[src/rtl/decode_dispatch_queue.sv]
// In-order dispatch FIFO behind the decode mux: buffers decoded instructions and steers the head to its
// functional unit over a per-unit valid/ready handshake. Optional counters under DISPATCH_PERF_EN.
module decode_dispatch_queue #(
    parameter int addressWidth            = 64,
    parameter int instructionCounterWidth = 64,
    parameter int instMinIdWidth          = 7,
    parameter int opcodeSize              = 12,
    parameter int PidSize                 = 20,
    parameter int TidSize                 = 16,
    parameter int regAccessPatternSize    = 2,
    parameter int funcUnitCodeSize        = 3,
    parameter int formatWidth             = 25,
    parameter int bodyWidth               = 84,
    parameter int queueDepth              = 4
) (
    input  logic                                  clock_i,
    input  logic                                  reset_i,
    input  logic                                  flush_i,
    input  logic                                  enable_i,
    input  logic [formatWidth-1:0]                instFormat_i,
    input  logic [opcodeSize-1:0]                 opcode_i,
    input  logic [addressWidth-1:0]               address_i,
    input  logic [funcUnitCodeSize-1:0]           funcUnitType_i,
    input  logic [instructionCounterWidth-1:0]    majID_i,
    input  logic [instMinIdWidth-1:0]             minID_i,
    input  logic                                  is64Bit_i,
    input  logic [PidSize-1:0]                    pid_i,
    input  logic [TidSize-1:0]                    tid_i,
    input  logic [regAccessPatternSize-1:0]       op1rw_i,
    input  logic [regAccessPatternSize-1:0]       op2rw_i,
    input  logic [regAccessPatternSize-1:0]       op3rw_i,
    input  logic [regAccessPatternSize-1:0]       op4rw_i,
    input  logic                                  op1IsReg_i,
    input  logic                                  op2IsReg_i,
    input  logic                                  op3IsReg_i,
    input  logic                                  op4IsReg_i,
    input  logic [bodyWidth-1:0]                  body_i,
    output logic                                  stall_o,
    output logic [0:(1<<funcUnitCodeSize)-1]      unitValid_o,
    input  logic [0:(1<<funcUnitCodeSize)-1]      unitReady_i,
    output logic [formatWidth-1:0]                instFormat_o,
    output logic [opcodeSize-1:0]                 opcode_o,
    output logic [addressWidth-1:0]               address_o,
    output logic [funcUnitCodeSize-1:0]           funcUnitType_o,
    output logic [instructionCounterWidth-1:0]    majID_o,
    output logic [instMinIdWidth-1:0]             minID_o,
    output logic                                  is64Bit_o,
    output logic [PidSize-1:0]                    pid_o,
    output logic [TidSize-1:0]                    tid_o,
    output logic [regAccessPatternSize-1:0]       op1rw_o,
    output logic [regAccessPatternSize-1:0]       op2rw_o,
    output logic [regAccessPatternSize-1:0]       op3rw_o,
    output logic [regAccessPatternSize-1:0]       op4rw_o,
    output logic                                  op1IsReg_o,
    output logic                                  op2IsReg_o,
    output logic                                  op3IsReg_o,
    output logic                                  op4IsReg_o,
    output logic [bodyWidth-1:0]                  body_o,
`ifdef DISPATCH_PERF_EN
    output logic [0:31]                           dispatchCount_o,
    output logic [0:31]                           stallCycles_o,
`endif
    output logic                                  badUnit_o,
    output logic                                  overflow_o
);

    localparam int NUM_UNITS = 1 << funcUnitCodeSize;
    localparam int PTR_W     = $clog2(queueDepth);
    localparam int CNT_W     = PTR_W + 1;
    localparam logic [CNT_W-1:0] DEPTH_C      = CNT_W'(queueDepth);
    localparam logic [CNT_W-1:0] DEPTH_M1_C   = CNT_W'(queueDepth - 1);

    typedef struct packed {
        logic [formatWidth-1:0]             instFormat;
        logic [opcodeSize-1:0]              opcode;
        logic [addressWidth-1:0]            address;
        logic [funcUnitCodeSize-1:0]        funcUnitType;
        logic [instructionCounterWidth-1:0] majID;
        logic [instMinIdWidth-1:0]          minID;
        logic                               is64Bit;
        logic [PidSize-1:0]                 pid;
        logic [TidSize-1:0]                 tid;
        logic [regAccessPatternSize-1:0]    op1rw;
        logic [regAccessPatternSize-1:0]    op2rw;
        logic [regAccessPatternSize-1:0]    op3rw;
        logic [regAccessPatternSize-1:0]    op4rw;
        logic                               op1IsReg;
        logic                               op2IsReg;
        logic                               op3IsReg;
        logic                               op4IsReg;
        logic [bodyWidth-1:0]               body;
    } entry_t;

    // Unit codes 5 and 7 have no functional unit behind them.
    function automatic logic unit_implemented(input logic [funcUnitCodeSize-1:0] code);
        return !(code == funcUnitCodeSize'(5) || code == funcUnitCodeSize'(7));
    endfunction

    entry_t                 mem_q [queueDepth];
    entry_t                 mem_d [queueDepth];
    logic [PTR_W-1:0]       rd_ptr_q, rd_ptr_d, wr_ptr_q, wr_ptr_d;
    logic [CNT_W-1:0]       count_q, count_d;
    logic                   stall_q, stall_d;
    logic                   bad_unit_q, bad_unit_d;
    logic                   overflow_q, overflow_d;
    entry_t                 in_entry, head, out_entry;
    logic                   not_empty, head_impl, head_ready, pop, push;
    logic [0:NUM_UNITS-1]   unit_valid;
`ifdef DISPATCH_PERF_EN
    logic [31:0]            dispatch_count_q, dispatch_count_d;
    logic [31:0]            stall_cycles_q, stall_cycles_d;
`endif

    always_comb begin
        in_entry = '{instFormat: instFormat_i, opcode: opcode_i, address: address_i,
                     funcUnitType: funcUnitType_i, majID: majID_i, minID: minID_i,
                     is64Bit: is64Bit_i, pid: pid_i, tid: tid_i,
                     op1rw: op1rw_i, op2rw: op2rw_i, op3rw: op3rw_i, op4rw: op4rw_i,
                     op1IsReg: op1IsReg_i, op2IsReg: op2IsReg_i,
                     op3IsReg: op3IsReg_i, op4IsReg: op4IsReg_i, body: body_i};

        not_empty  = (count_q != '0);
        head       = mem_q[rd_ptr_q];
        head_impl  = unit_implemented(head.funcUnitType);
        head_ready = unitReady_i[head.funcUnitType];

        // An unimplemented head drains unconditionally so the queue never deadlocks.
        pop  = !flush_i && not_empty && (!head_impl || head_ready);
        push = !flush_i && enable_i && ((count_q < DEPTH_C) || pop);

        rd_ptr_d   = rd_ptr_q + PTR_W'(pop);
        wr_ptr_d   = wr_ptr_q + PTR_W'(push);
        count_d    = count_q;
        if (push && !pop) count_d = count_q + CNT_W'(1);
        if (pop && !push) count_d = count_q - CNT_W'(1);
        overflow_d = overflow_q | (!flush_i && enable_i && !push);
        bad_unit_d = pop && !head_impl;
        if (flush_i) begin
            rd_ptr_d = '0;
            wr_ptr_d = '0;
            count_d  = '0;
        end
        // Looking at next-state count leaves room for the instruction already in the mux register.
        stall_d = (count_d >= DEPTH_M1_C);

        mem_d = mem_q;
        if (push) mem_d[wr_ptr_q] = in_entry;

        unit_valid = '0;
        if (not_empty && head_impl) unit_valid[head.funcUnitType] = 1'b1;
        out_entry = not_empty ? head : '0;

`ifdef DISPATCH_PERF_EN
        dispatch_count_d = dispatch_count_q + 32'(pop && head_impl);
        stall_cycles_d   = stall_cycles_q + 32'(stall_q);
`endif
    end

    always_ff @(posedge clock_i) begin
        mem_q <= mem_d;
    end

    always_ff @(posedge clock_i) begin
        if (!reset_i) begin
            rd_ptr_q   <= '0;
            wr_ptr_q   <= '0;
            count_q    <= '0;
            stall_q    <= 1'b0;
            bad_unit_q <= 1'b0;
            overflow_q <= 1'b0;
`ifdef DISPATCH_PERF_EN
            dispatch_count_q <= '0;
            stall_cycles_q   <= '0;
`endif
        end else begin
            rd_ptr_q   <= rd_ptr_d;
            wr_ptr_q   <= wr_ptr_d;
            count_q    <= count_d;
            stall_q    <= stall_d;
            bad_unit_q <= bad_unit_d;
            overflow_q <= overflow_d;
`ifdef DISPATCH_PERF_EN
            dispatch_count_q <= dispatch_count_d;
            stall_cycles_q   <= stall_cycles_d;
`endif
        end
    end

    assign stall_o        = stall_q;
    assign badUnit_o      = bad_unit_q;
    assign overflow_o     = overflow_q;
    assign unitValid_o    = unit_valid;
    assign instFormat_o   = out_entry.instFormat;
    assign opcode_o       = out_entry.opcode;
    assign address_o      = out_entry.address;
    assign funcUnitType_o = out_entry.funcUnitType;
    assign majID_o        = out_entry.majID;
    assign minID_o        = out_entry.minID;
    assign is64Bit_o      = out_entry.is64Bit;
    assign pid_o          = out_entry.pid;
    assign tid_o          = out_entry.tid;
    assign op1rw_o        = out_entry.op1rw;
    assign op2rw_o        = out_entry.op2rw;
    assign op3rw_o        = out_entry.op3rw;
    assign op4rw_o        = out_entry.op4rw;
    assign op1IsReg_o     = out_entry.op1IsReg;
    assign op2IsReg_o     = out_entry.op2IsReg;
    assign op3IsReg_o     = out_entry.op3IsReg;
    assign op4IsReg_o     = out_entry.op4IsReg;
    assign body_o         = out_entry.body;
`ifdef DISPATCH_PERF_EN
    assign dispatchCount_o = dispatch_count_q;
    assign stallCycles_o   = stall_cycles_q;
`endif

endmodule

[config.mk]
export PLATFORM = asap7
export DESIGN_NAME = decode_dispatch_queue
export DESIGN_NICKNAME = d
export VERILOG_FILES = /design/src/rtl/decode_dispatch_queue.sv
export SDC_FILE = /design/constraint.sdc
export NUM_CORES = 1
export LEC_CHECK = 0
export BUFFER_PORTS_ARGS = -buffer_cell BUFx2_ASAP7_75t_R
export CAP_MARGIN = 5
export CORE_UTILIZATION = 55
export CORNER = WC
export CTS_BUF_LIST = BUFx8_ASAP7_75t_R
export CTS_CLUSTER_DIAMETER = 20
export CTS_CLUSTER_SIZE = 16
export DETAILED_ROUTE_END_ITERATION = 10
export HOLD_SLACK_MARGIN = 2.0
export PLACE_DENSITY_LB_ADDON = 0.25
export SYNTH_ARGS = -nofsm -noshare
export SYNTH_HDL_FRONTEND = slang
export SYNTH_SLANG_ARGS = --single-unit
[constraint.sdc]
# times in ps, capacitances in fF
create_clock -name clock_i -period 2020 [get_ports clock_i]
set_input_delay 404 -clock clock_i [delete_from_list [all_inputs] [get_ports clock_i]]
set_output_delay 404 -clock clock_i [all_outputs]
set_load 1 [all_outputs]
Word-level counts from Yosys, hierarchy flattened
Index checks and enable logic that the tools add are counted.
{"block": "word_totals", "in_bits": 320, "n_memories": 0, "regBits": 1242, "word_cells": 132, "latchBits": 0, "ramBits": 0, "romBits": 0}
{"block": "classes", "magnitude_cmp": 7, "n_mul": 0, "bitwise_logic": 5, "n_eq_ne": 2, "n_reduce_logical": 20, "add_sub_neg": 4, "n_shift": 0, "mux": 16, "div": 0}
{"op": "$bwmux W1232", "n": 1}
{"op": "$mux W308", "n": 4}
{"op": "$bmux W308 S2", "n": 1}
{"op": "$demux W308 S2", "n": 1}
{"op": "$logic_and A1 B1 Y1", "n": 11}
{"op": "$mux W3", "n": 3}
{"op": "$mux W8", "n": 1}
{"op": "$eq A3 B3 Y1 const B", "n": 2}
{"op": "$ge A3 B3 Y1 const B", "n": 2}
{"op": "$not A2 Y3", "n": 2}
{"op": "$add A2 B1 Y2", "n": 2}
{"op": "$ge A4 B4 Y1 const B", "n": 1}
{"op": "$logic_not A1 Y1", "n": 4}
{"op": "$lt A4 B1 Y1 const B", "n": 1}
{"op": "$not A3 Y4", "n": 1}
{"op": "$add A3 B1 Y3 const B", "n": 1}
{"op": "$bmux W1 S3", "n": 1}
{"op": "$demux W1 S3", "n": 1}
{"op": "$ge A3 B2 Y1 const B", "n": 1}
{"op": "$logic_or A1 B1 Y1", "n": 3}
{"op": "$lt A3 B1 Y1 const B", "n": 1}
{"op": "$lt A3 B3 Y1 const B", "n": 1}
{"op": "$mux W1", "n": 3}
{"op": "$reduce_bool A3 Y1", "n": 1}
{"op": "4 further kinds", "n": 4}

Depth between registers and ports, before layout
Gate-level depths: netlist (run 1).
{"block": "logic_depth", "depth_word": 17, "mapped_depth": 16}

Worst setup path before layout (run 1)
No wires, ideal clock.
{"block": "synth_path", "path_type": "input-to-reg", "from": "input unitReady_i[2] (netlist name)", "to": "register wr_ptr_q[1]", "arrival_time_ps": 849.1, "path_buffers": 5, "stages": 12, "setup_slack_ps": 1142.6, "required_time_ps": 1991.7, "path_cell_list": "INVx1 OR3x1 AO221x1 OA211x2 BUFx3 AO21x1 BUFx6f NOR3x2 BUFx4f BUFx3 BUFx3 OA21x2"}
{"block": "synth_between", "elab_chain_cells": 8}
{"element": "start: declaration", "line": "40", "source": "input logic [0:(1<<funcUnitCodeSize)-1] unitReady_i,"}
{"element": "$bmux W1 S3", "line": "125", "source": "head_ready = unitReady_i[head.funcUnitType];"}
{"element": "$mux W1 (implied by the code) (2 in a row)", "line": "125"}
{"element": "$logic_or A1 B1 Y1", "line": "128", "source": "pop = !flush_i && not_empty && (!head_impl || head_ready);"}
{"element": "$logic_and A1 B1 Y1", "line": "128"}
{"element": "$logic_or A1 B1 Y1", "line": "129", "source": "push = !flush_i && enable_i && ((count_q < DEPTH_C) || pop);"}
{"element": "$logic_and A1 B1 Y1", "line": "129"}
{"element": "$add A2 B1 Y2", "line": "132", "source": "wr_ptr_d = wr_ptr_q + PTR_W'(push);"}
{"element": "end signal: assignment", "line": "177", "source": "wr_ptr_q <= wr_ptr_d;"}
{"element": "end: declaration", "line": "101", "source": "logic [PTR_W-1:0] rd_ptr_q, rd_ptr_d, wr_ptr_q, wr_ptr_d;"}
No other way between the ends. The select of a mux whose other input is x is not followed.
A chain may end at the register's enable or synchronous reset.

Worst setup path in the final report (run 1)
{"block": "layout_path", "from": "register rd_ptr_q[0]", "to": "output body_o[60]"}
{"block": "layout_between", "elab_chain_cells": 5}
{"element": "start: declaration", "line": "101"}
{"element": "start signal: assignment", "line": "176", "source": "rd_ptr_q <= rd_ptr_d;"}
{"element": "$not A2 Y3 (implied by the code)", "line": "123", "source": "head = mem_q[rd_ptr_q];"}
{"element": "$bmux W308 S2", "line": "123"}
{"element": "$mux W308 (implied by the code) (2 in a row)", "line": "123"}
{"element": "$mux W308", "line": "151", "source": "out_entry = not_empty ? head : '0;"}
{"element": "end: declaration", "line": "58", "source": "output logic [bodyWidth-1:0] body_o,"}
No other way between the ends. The select of a mux whose other input is x is not followed.

==> results.yml, run 1 <==
worst_setup_path:
  cp.arrival_ps: 1042
  path_cells: "BUFx5 -> BUFx6f -> BUFx5 -> NAND2x1 -> OA211x2 -> OA21x2 -> BUFx2"
  critPathSlowestCell: "DFFHQNx3"
  cpMostUsedCell: "BUFx5"
  critPathKind: "reg -> out"
  critPathMaxStageDelay_ps: 191
  cp-end-kind: "output pin"
  crit_required_ps: 1616
  r2r_setup_slack_ps: 714
  path_delay_family: "buffers and inverters"
  worstPathMaxFanout: 79
  crit_buf_inv: 4
  startpoint_type: "flop"
floorplan:
  die_w_um: 40.5
  rows: 142
  fp.dieH_um: 40.5
  io_pins: 639
  core-area_um2: 1470
  die-area_um2: 1640
  initial_core_util: 0.552
power:
  vdd_drop_max_mv: 0.773
  p_per_area_nw_per_um2: 1560
  cellLeakagePower_nw: 10000
yosys:
  yosysMostFrequentCell: "DFFHQNx1"
  syn_area_um2: 814
  synth_commonest_cells: "DFFHQNx1, AO21x1, NOR2x1"
  synth-simple-area-share: 0.204
  synth_xor_area_frac: 0.000788
  syn_inst: 6453
  synth-compound-area-share: 0.262
  avgSynthCellArea_um2: 0.126
  seq_area_frac_synth: 0.445
  synth_comb_area_leader: "compound AO/OA/AOI/OAI gates"
  yosysUniqueCellTypes: 29
  synth-seq-cells: 1242
  synth_top_area_share: 0.445
  yosysTopAreaCell: "DFFHQNx1"
  synthAdderAreaFrac: 0
  async_reset_ff_frac: 0
  ys.flop_type: "DFFHQNx1"
  synth.area.top_cells: "DFFHQNx1, AO21x1, NOR2x1, OA211x2, NAND2x1"
  yosysWarnings: 1
clocking:
  worstSkewPairLatency_ps: 147
  path_clk_slew_ps: 29
  cts_setup_buffers: 0
  cts.sinks: 1242
  tritoncts: "done"
  hold_buffers: 0
  h-tree-depth: 3
  cts_resized: 0
  cts_made_buffers: 87
  root_buffer: "BUFx8"
  cts_max_path_buffers: 3
timing:
  tightest_slew_ps: 304
  finalSetupViolations: 0
  final.period_utilization: 0.716
  fmax_mhz: 692
  finalMaxSlewViolations: 0
  max_slew_margin: 0.0515
  fin_tns_setup_ps: 0
  finalHoldViolations: 0
  rsz0062_at_grt: "no"
  clock_skew_ps: 12.2
  fin_crit_ps: 1446
run_status:
  outcome: "complete, no violations"
cells_and_area:
  antenna_cells: 0
  postLayoutCellArea_um2: 851
  nFillCells: 7787
  drive_gt1_frac: 0.261
  fin_nets: 7054
  multi_input_area_um2: 380
  area_delta_synth_final_pct: 4.56
  regArea_um2: 362
route:
  drt-m2-wl_mm: 6.30
  route.vias.total: 52900
  wl_mm: 16.4
  wl_m4_mm: 1.97
  drtAntennaViolNets: 0
  wl_per_cell_um: 2.30
  drtIter0Drc: 1185
  route.m3.wl_mm: 7.12
  vias_per_cell: 7.44
  drc_errors: 0
  dr.pass1.iters: 5
placed_design:
  dp_hpwl_mm: 10.4
  gp_congestion: 0.555
  dpl_cell_area_um2: 835
  portBuffers: 634
global_route:
  grt_pass1_wl_mm: 25.2
  grt_pass1_vias: 48000
  grt_max_degree: 92
  track_usage: 0.117
  grt-ovfl-total: 0
worst_hold_path:
  hp-class: "reg -> reg"
flow_run:
  maxCapViolations: 0
[worst register-to-register path: stages (launching register included)]
cell	delay [ps]
DFFHQNx3	191
BUFx3	152
NAND2x1	47
OA211x2	76
OR3x1	50
AO221x1	42
OA211x2	78
AO21x1	101
NOR3x2	129
BUFx5	146
BUFx5	157
NOR2x1	89
AO21x1	41
[cell type report]
cell class | count | share of cell area
tap | 356 | 0.0122
multi-input combinational | 4064 | 0.447
tie | 2 | 0.000103
clock inverter | 16 | 0.00146
clock buffer | 88 | 0.0181
timing repair buffer | 708 | 0.0639
sequential | 1242 | 0.425
inverter | 629 | 0.0324
[flip-flops by register name (all words and copies together), names as in the netlist]
| name | count |
|---|---|
| mem_q | 1232 |
| count_q | 3 |
| rd_ptr_q | 2 |
| wr_ptr_q | 2 |
| badUnit_o | 1 |
| overflow_o | 1 |
| stall_o | 1 |
[routing by layer]
metal,track usage,vias to the layer above
M1,-,21600
M2,0.272,28100
M3,0.215,2602
M5,0.0435,10
M6,0,0
M7,0,-
M4,0.0477,562
[logic make-up (layout without fill, tap and decap cells)]
family / count (synthesis) / in the layout
buffers and inverters: 1146 / 1441
and+or+nand+nor: 1889 / 1889
DFF: 1242 / 1242
AOI/OAI and AO/OA: 2171 / 2171
other: 1 / 2
xor gates and xnor gates: 4 / 4
[power by group]
group,total [W],switching (W),leakage (nW),internal (W)
Sequential,0.000782,0.0000677,3960,0.000710
Combinational,0.000255,0.0000964,5750,0.000153
Clock,0.000291,0.000172,304,0.000118
Total,0.00133,0.000337,10000,0.000981
[worst paths after layout]
path / start / endpoint / depth (start not counted)
worst max-delay path: rd_ptr_q[0]$_SDFF_PP0_ / body_o[60] / 7
worst min-delay path: mem_q[513]$_DFFE_PP_ / mem_q[513]$_DFFE_PP_ / 2
worst max register to register: rd_ptr_q[0]$_SDFF_PP0_ / mem_q[858]$_DFFE_PP_ / 12
worst min register to register: mem_q[513]$_DFFE_PP_ / mem_q[513]$_DFFE_PP_ / 2
[cell usage in the layout, fill, tap and decap left out, types with 3 or more instances in the layout]
master,netlist,layout
AND2x2,13,13
AND3x1,7,7
AND4x1,5,5
AO211x2,3,3
AO21x1,1235,1235
BUFx2,382,639
BUFx3,51,20
BUFx5,0,38
BUFx6f,68,11
BUFx8,0,88
DFFHQNx1,1242,1240
INVx1,629,637
INVx3,0,3
INVx4,0,3
NAND2x1,618,618
NOR2x1,1234,1234
NOR3x2,4,4
OA211x2,617,617
OA21x2,309,309
OR3x1,3,3
XNOR2x2,4,4
[stage by stage]
step / hold WS [ps] / std cells / util / total power [W] / setup WS (ps)
final: 106 / 7105 / 0.578 / 0.00133 / 574
after global routing: 107 / 7105 / 0.578 / 0.00137 / 546
after CTS: 106 / 7105 / 0.578 / 0.00133 / 619
after detailed placement: 104 / 7001 / 0.566 / 0.00105 / 744
after global placement: 104 / 7001 / 0.566 / 0.00105 / 751
after floorplan: 100 / 6454 / - / 0.00102 / 1143
No activity file was read; power rests on OpenSTA's default activity.
==> inputs of run 2 (changes only) <==
==> constraint.sdc (replaced) <==
# times in ps, capacitances in fF
create_clock -name clock_i -period 1240 [get_ports clock_i]
set_input_delay 248 -clock clock_i [delete_from_list [all_inputs] [get_ports clock_i]]
set_output_delay 248 -clock clock_i [all_outputs]
set_load 1 [all_outputs]
==> run 2 against run 1 <==
  * Via count up 0.48%
  * First-iteration DRC count shrank 11%
  * Sequential share of layout area shrank 0.13 points
  * Core utilization increased by 0.18 points
  * Largest cell class unchanged
==> results.yml, run 2 (same netlist as run 1, synthesis figures left out) <==
run_status:
  outcome: "complete, no violations"
route:
  vias_per_cell: 7.45
  wl_mm: 16.6
  wl_per_cell_um: 2.32
  drt-m2-wl_mm: 6.33
  drc_errors: 0
  drtIter0Drc: 1050
  drtAntennaViolNets: 0
  wl_m4_mm: 2.04
  dr.pass1.iters: 5
  route.vias.total: 53100
  route.m3.wl_mm: 7.27
clocking:
  cts.sinks: 1242
  cts_made_buffers: 87
  cts_max_path_buffers: 3
  hold_buffers: 0
  path_clk_slew_ps: 29
  worstSkewPairLatency_ps: 145
  root_buffer: "BUFx8"
  h-tree-depth: 3
  cts_resized: 0
  tritoncts: "done"
  cts_setup_buffers: 0
worst_setup_path:
  critPathKind: "reg -> out"
  path_cells: "BUFx6f -> BUFx5 -> BUFx6f -> NAND2x1 -> OA211x2 -> OA21x2 -> BUFx2"
  cpMostUsedCell: "BUFx6f"
  path_delay_family: "buffers and inverters"
  cp.arrival_ps: 954
  worstPathMaxFanout: 76
  critPathSlowestCell: "DFFHQNx3"
  crit_buf_inv: 4
  cp-end-kind: "output pin"
  crit_required_ps: 992
  startpoint_type: "flop"
  critPathMaxStageDelay_ps: 171
cells_and_area:
  final_core_util: 0.579
  area_delta_synth_final_pct: 4.89
  layout.cells.most_common: "DFFHQNx1"
  drive_gt1_frac: 0.264
  reg_top3: "mem_q x1232, count_q x3"
  top_register: "mem_q"
  fin_nets: 7085
  antenna_cells: 0
  postLayoutCellArea_um2: 854
  largest_reg_flops: 1232
  final_cell_mix: "DFFHQNx1, AO21x1, NOR2x1, BUFx2, INVx1"
  nFillCells: 7671
floorplan:
  initial_core_util: 0.552
  core-area_um2: 1470
  io_pins: 639
  die_w_um: 40.5
  die-area_um2: 1640
  fp.dieH_um: 40.5
  rows: 142
power:
  clockPowerShare: 0.221
  p_seq_frac: 0.588
  p_sw_frac: 0.254
  power.internal_w: 0.00160
  cellLeakagePower_nw: 10100
  switching_power_w: 0.000549
  p_comb_frac: 0.191
  vdd_drop_max_mv: 1.16
  p_per_area_nw_per_um2: 2530
  p_total_w: 0.00216
timing:
  clock_skew_ps: 11.5
  fin_tns_setup_ps: 0
  layout_setup_ws_ps: 38.5
  rsz0062_at_grt: "no"
  finalHoldViolations: 0
  max_slew_margin: 0.0836
  fmax_mhz: 832
  finalSetupViolations: 0
  final.period_utilization: 0.969
  tightest_slew_ps: 293
  fin_crit_ps: 1202
  finalMaxSlewViolations: 0
placed_design:
  place_ws_ps: 201
  portBuffers: 634
  dp_hpwl_mm: 10.6
  dpl_cell_area_um2: 837
  gp_congestion: 0.556
global_route:
  grt_max_degree: 103
  track_usage: 0.118
  grt_pass1_vias: 47700
  grt_pass1_wl_mm: 25.4
  grt-ovfl-total: 0
flow_run:
  maxCapViolations: 0
worst_hold_path:
  hp-class: "reg -> reg"
run 2: path summary, 6_finish.rpt:
path | start | to | slack, ps | cells after the start
setup / recovery | rd_ptr_q[0]$_SDFF_PP0_ | pid_o[11] | 38 | 7
hold reg to reg | overflow_o$_SDFF_PN0_ | overflow_o$_SDFF_PN0_ | 103 | 2
hold / removal | overflow_o$_SDFF_PN0_ | overflow_o$_SDFF_PN0_ | 103 | 2
setup reg to reg | rd_ptr_q[1]$_SDFF_PP0_ | mem_q[90]$_DFFE_PP_ | 256 | 10
run 2: final cells by class:
cell class / count / area [µm²] / share of cell area
clock buffer: 90 / 15.7 / 0.0184
clock inverter: 14 / 0.933 / 0.00109
inverter: 629 / 27.6 / 0.0323
multi-input combinational: 4064 / 380 / 0.445
sequential: 1242 / 362 / 0.424
tap: 356 / 10.4 / 0.0122
tie: 2 / 0.0875 / 0.000102
timing repair buffer: 739 / 57.0 / 0.0667
run 2: worst min-delay path: stages, from the launching register on:
cell      delay [ps]
DFFHQNx1          73
INVx1             17
OA21x2            36
run 2: stage by stage:
stage / hold WS, ps / instances
2_1_floorplan: 100 / 6454
3_3_place_gp: 101 / 7032
3_5_place_dp: 104 / 7032
4_1_cts: 104 / 7136
5_1_grt: 108 / 7136
6_report: 103 / 7136
run 2: power by group through the flow:
stage | sequential (W) | clock [W] | combinational, W
final | 0.00127 | 0.000477 | 0.000412
after global routing | 0.00128 | 0.000510 | 0.000438
after CTS | 0.00127 | 0.000484 | 0.000412
after detailed placement | 0.00130 | 0 | 0.000409
after global placement | 0.00130 | 0 | 0.000405
after floorplan | 0.00129 | 0 | 0.000361
run 2: routing by layer:
metal  share of wire  GRT usage  vias to the layer above
M1                 -          -                    21700
M2              0.38      0.276                    28300
M3              0.44      0.218                     2617
M4              0.12     0.0462                      547
M5             0.056     0.0435                        4
M6                 0          0                        0
M7                 0          0                        -
==> inputs of run 3 (changes only) <==
--- a/config.mk
+++ b/config.mk
@@ -14,7 +14,7 @@
 export CTS_CLUSTER_SIZE = 16
 export DETAILED_ROUTE_END_ITERATION = 10
 export HOLD_SLACK_MARGIN = 2.0
-export PLACE_DENSITY_LB_ADDON = 0.25
+export PLACE_DENSITY = 0.8
 export SYNTH_ARGS = -nofsm -noshare
 export SYNTH_HDL_FRONTEND = slang
 export SYNTH_SLANG_ARGS = --single-unit
==> run 3 against run 2 <==
  * Die area did not move
  * Cell count rose by 0.21%
  * Via count rose by 0.89%
  * Clock-buffer cell count did not move
  * Worst hold slack got worse by 1.1 ps
  * Non-clock buffer count rose by 7
  * Wire length fell by 1.1%
  * Clock power rose by 0.8%
  * Register-to-register slack improved by 5 ps
  * Core utilization rose by 0.078 points
  * Cell area rose by 0.13%
  * Critical path type unchanged
  * Critical endpoint is now address_o[31]
  * Largest cell class unchanged
==> results.yml, run 3 (same netlist as run 1, synthesis figures left out) <==
cells_and_area:
  drive_gt1_frac: 0.265
  antenna_cells: 0
  top_register: "mem_q"
  largest_reg_flops: 1232
  postLayoutCellArea_um2: 855
  area_delta_synth_final_pct: 5.03
  final_cell_mix: "DFFHQNx1, AO21x1, NOR2x1, BUFx2, INVx1"
  reg_top3: "mem_q x1232, count_q x3"
  fin_nets: 7092
  layout.cells.most_common: "DFFHQNx1"
clocking:
  cts.sinks: 1242
  cts_made_buffers: 87
  cts_setup_buffers: 0
  tritoncts: "done"
  hold_buffers: 0
  cts_resized: 0
  cts_max_path_buffers: 3
  worstSkewPairLatency_ps: 148
  h-tree-depth: 3
  root_buffer: "BUFx8"
  path_clk_slew_ps: 31
route:
  wl_per_cell_um: 2.29
  route.m3.wl_mm: 7.30
  wl_m4_mm: 2.27
  drtIter0Drc: 1225
  route.vias.total: 53600
  dr.pass1.iters: 4
  drc_errors: 0
  wl_mm: 16.4
  drtAntennaViolNets: 0
  drt-m2-wl_mm: 5.98
  vias_per_cell: 7.50
timing:
  fin_tns_setup_ps: 0
  fmax_mhz: 866
  finalMaxSlewViolations: 0
  clock_skew_ps: 15.2
  layout_setup_ws_ps: 85.0
  rsz0062_at_grt: "no"
  hold_ws_ps: 102
  final.period_utilization: 0.931
  tightest_slew_ps: 288
  fin_crit_ps: 1155
  finalHoldViolations: 0
  max_slew_margin: 0.0997
  finalSetupViolations: 0
worst_setup_path:
  rr_worst_depth: 11
  reg2reg_to: "mem_q[362]$_DFFE_PP_"
  timing.rr.start: "rd_ptr_q[0]$_SDFF_PP0_"
  startpoint_type: "flop"
  startpoint: "rd_ptr_q[0]$_SDFF_PP0_"
  crit_required_ps: 992
  r2r_setup_slack_ps: 261
  cp-end-kind: "output pin"
  critPathKind: "reg -> out"
  cp.arrival_ps: 907
  crit_end: "address_o[31]"
  worstPathMaxFanout: 79
floorplan:
  die-area_um2: 1640
  fp.dieH_um: 40.5
  rows: 142
  initial_core_util: 0.552
  die_w_um: 40.5
  io_pins: 639
  core-area_um2: 1470
power:
  p_comb_frac: 0.191
  p_sw_frac: 0.255
  vdd_drop_max_mv: 1.25
  p_per_area_nw_per_um2: 2530
  clockPowerShare: 0.222
  cellLeakagePower_nw: 10100
  power.internal_w: 0.00160
  p_seq_frac: 0.587
  switching_power_w: 0.000553
  p_total_w: 0.00217
placed_design:
  place_ws_ps: 240
  gp_congestion: 0.567
  dpl_cell_area_um2: 838
  portBuffers: 634
  dp_hpwl_mm: 10.8
global_route:
  grt-ovfl-total: 0
  grt_max_degree: 97
  grt_pass1_vias: 48100
  track_usage: 0.116
  grt_pass1_wl_mm: 25.1
run_status:
  outcome: "complete, no violations"
worst_hold_path:
  hp-class: "reg -> reg"
flow_run:
  maxCapViolations: 0
-- run 3: cell types whose count changed in the layout (fill, tap and decap cells not counted), sizes merged --
cell,before,now
BUF,829,836
INV,643,651
-- run 3: worst min-delay path by stage --
stage / end / depth (start not counted) / startpoint / slack (ps)
5_1_grt: mem_q[631]$_DFFE_PP_ / 2 / mem_q[631]$_DFFE_PP_ / 108
4_1_cts: overflow_o$_SDFF_PN0_ / 2 / overflow_o$_SDFF_PN0_ / 103
3_3_place_gp: overflow_o$_SDFF_PN0_ / 2 / overflow_o$_SDFF_PN0_ / 101
2_1_floorplan: mem_q[513]$_DFFE_PP_ / 2 / mem_q[513]$_DFFE_PP_ / 100
6_report: overflow_o$_SDFF_PN0_ / 2 / overflow_o$_SDFF_PN0_ / 102
3_5_place_dp: overflow_o$_SDFF_PN0_ / 2 / overflow_o$_SDFF_PN0_ / 102
-- run 3: cell type report --
cell class              instances  area (µm²)
tie cells                       2      0.0875
inverters                     629        27.6
well taps                     356        10.4
clock inverters                22        1.28
flip-flops and latches       1242         362
clock buffers                  90        15.7
repair buffers                746        57.8
multi-input cells            4064         380
fillers                      7384         619
-- run 3: per-stage QoR --
step,instances,util
after CTS,7151,0.580
after floorplan,6454,-
after detailed placement,7039,0.569
after global routing,7151,0.580
final,7151,0.580
after global placement,7039,0.569
-- run 3: critical path, cell delays in order, from the launching register on --
cell	delay (ps)
DFFHQNx3	185
BUFx6f	90
BUFx6f	110
BUFx3	130
NAND2x1	32
OA211x2	66
OA21x2	43
BUFx2	33
-- run 3: metal layers --
layer,global-route usage,vias to the layer above,share of wire
M1,-,21700,-
M2,0.270,28500,0.36
M3,0.218,2907,0.45
M4,0.0472,527,0.14
M5,0.0396,14,0.051
M6,0.000112,0,0.00031
M7,0,-,0
-- run 3: power groups by stage --
stage               logic [W]  clock network [W]  registers (W)
finish               0.000413           0.000481        0.00127
global route         0.000439           0.000512        0.00128
CTS                  0.000413           0.000484        0.00127
detailed placement   0.000410                  0        0.00130
global placement     0.000404                  0        0.00130
floorplan            0.000361                  0        0.00129
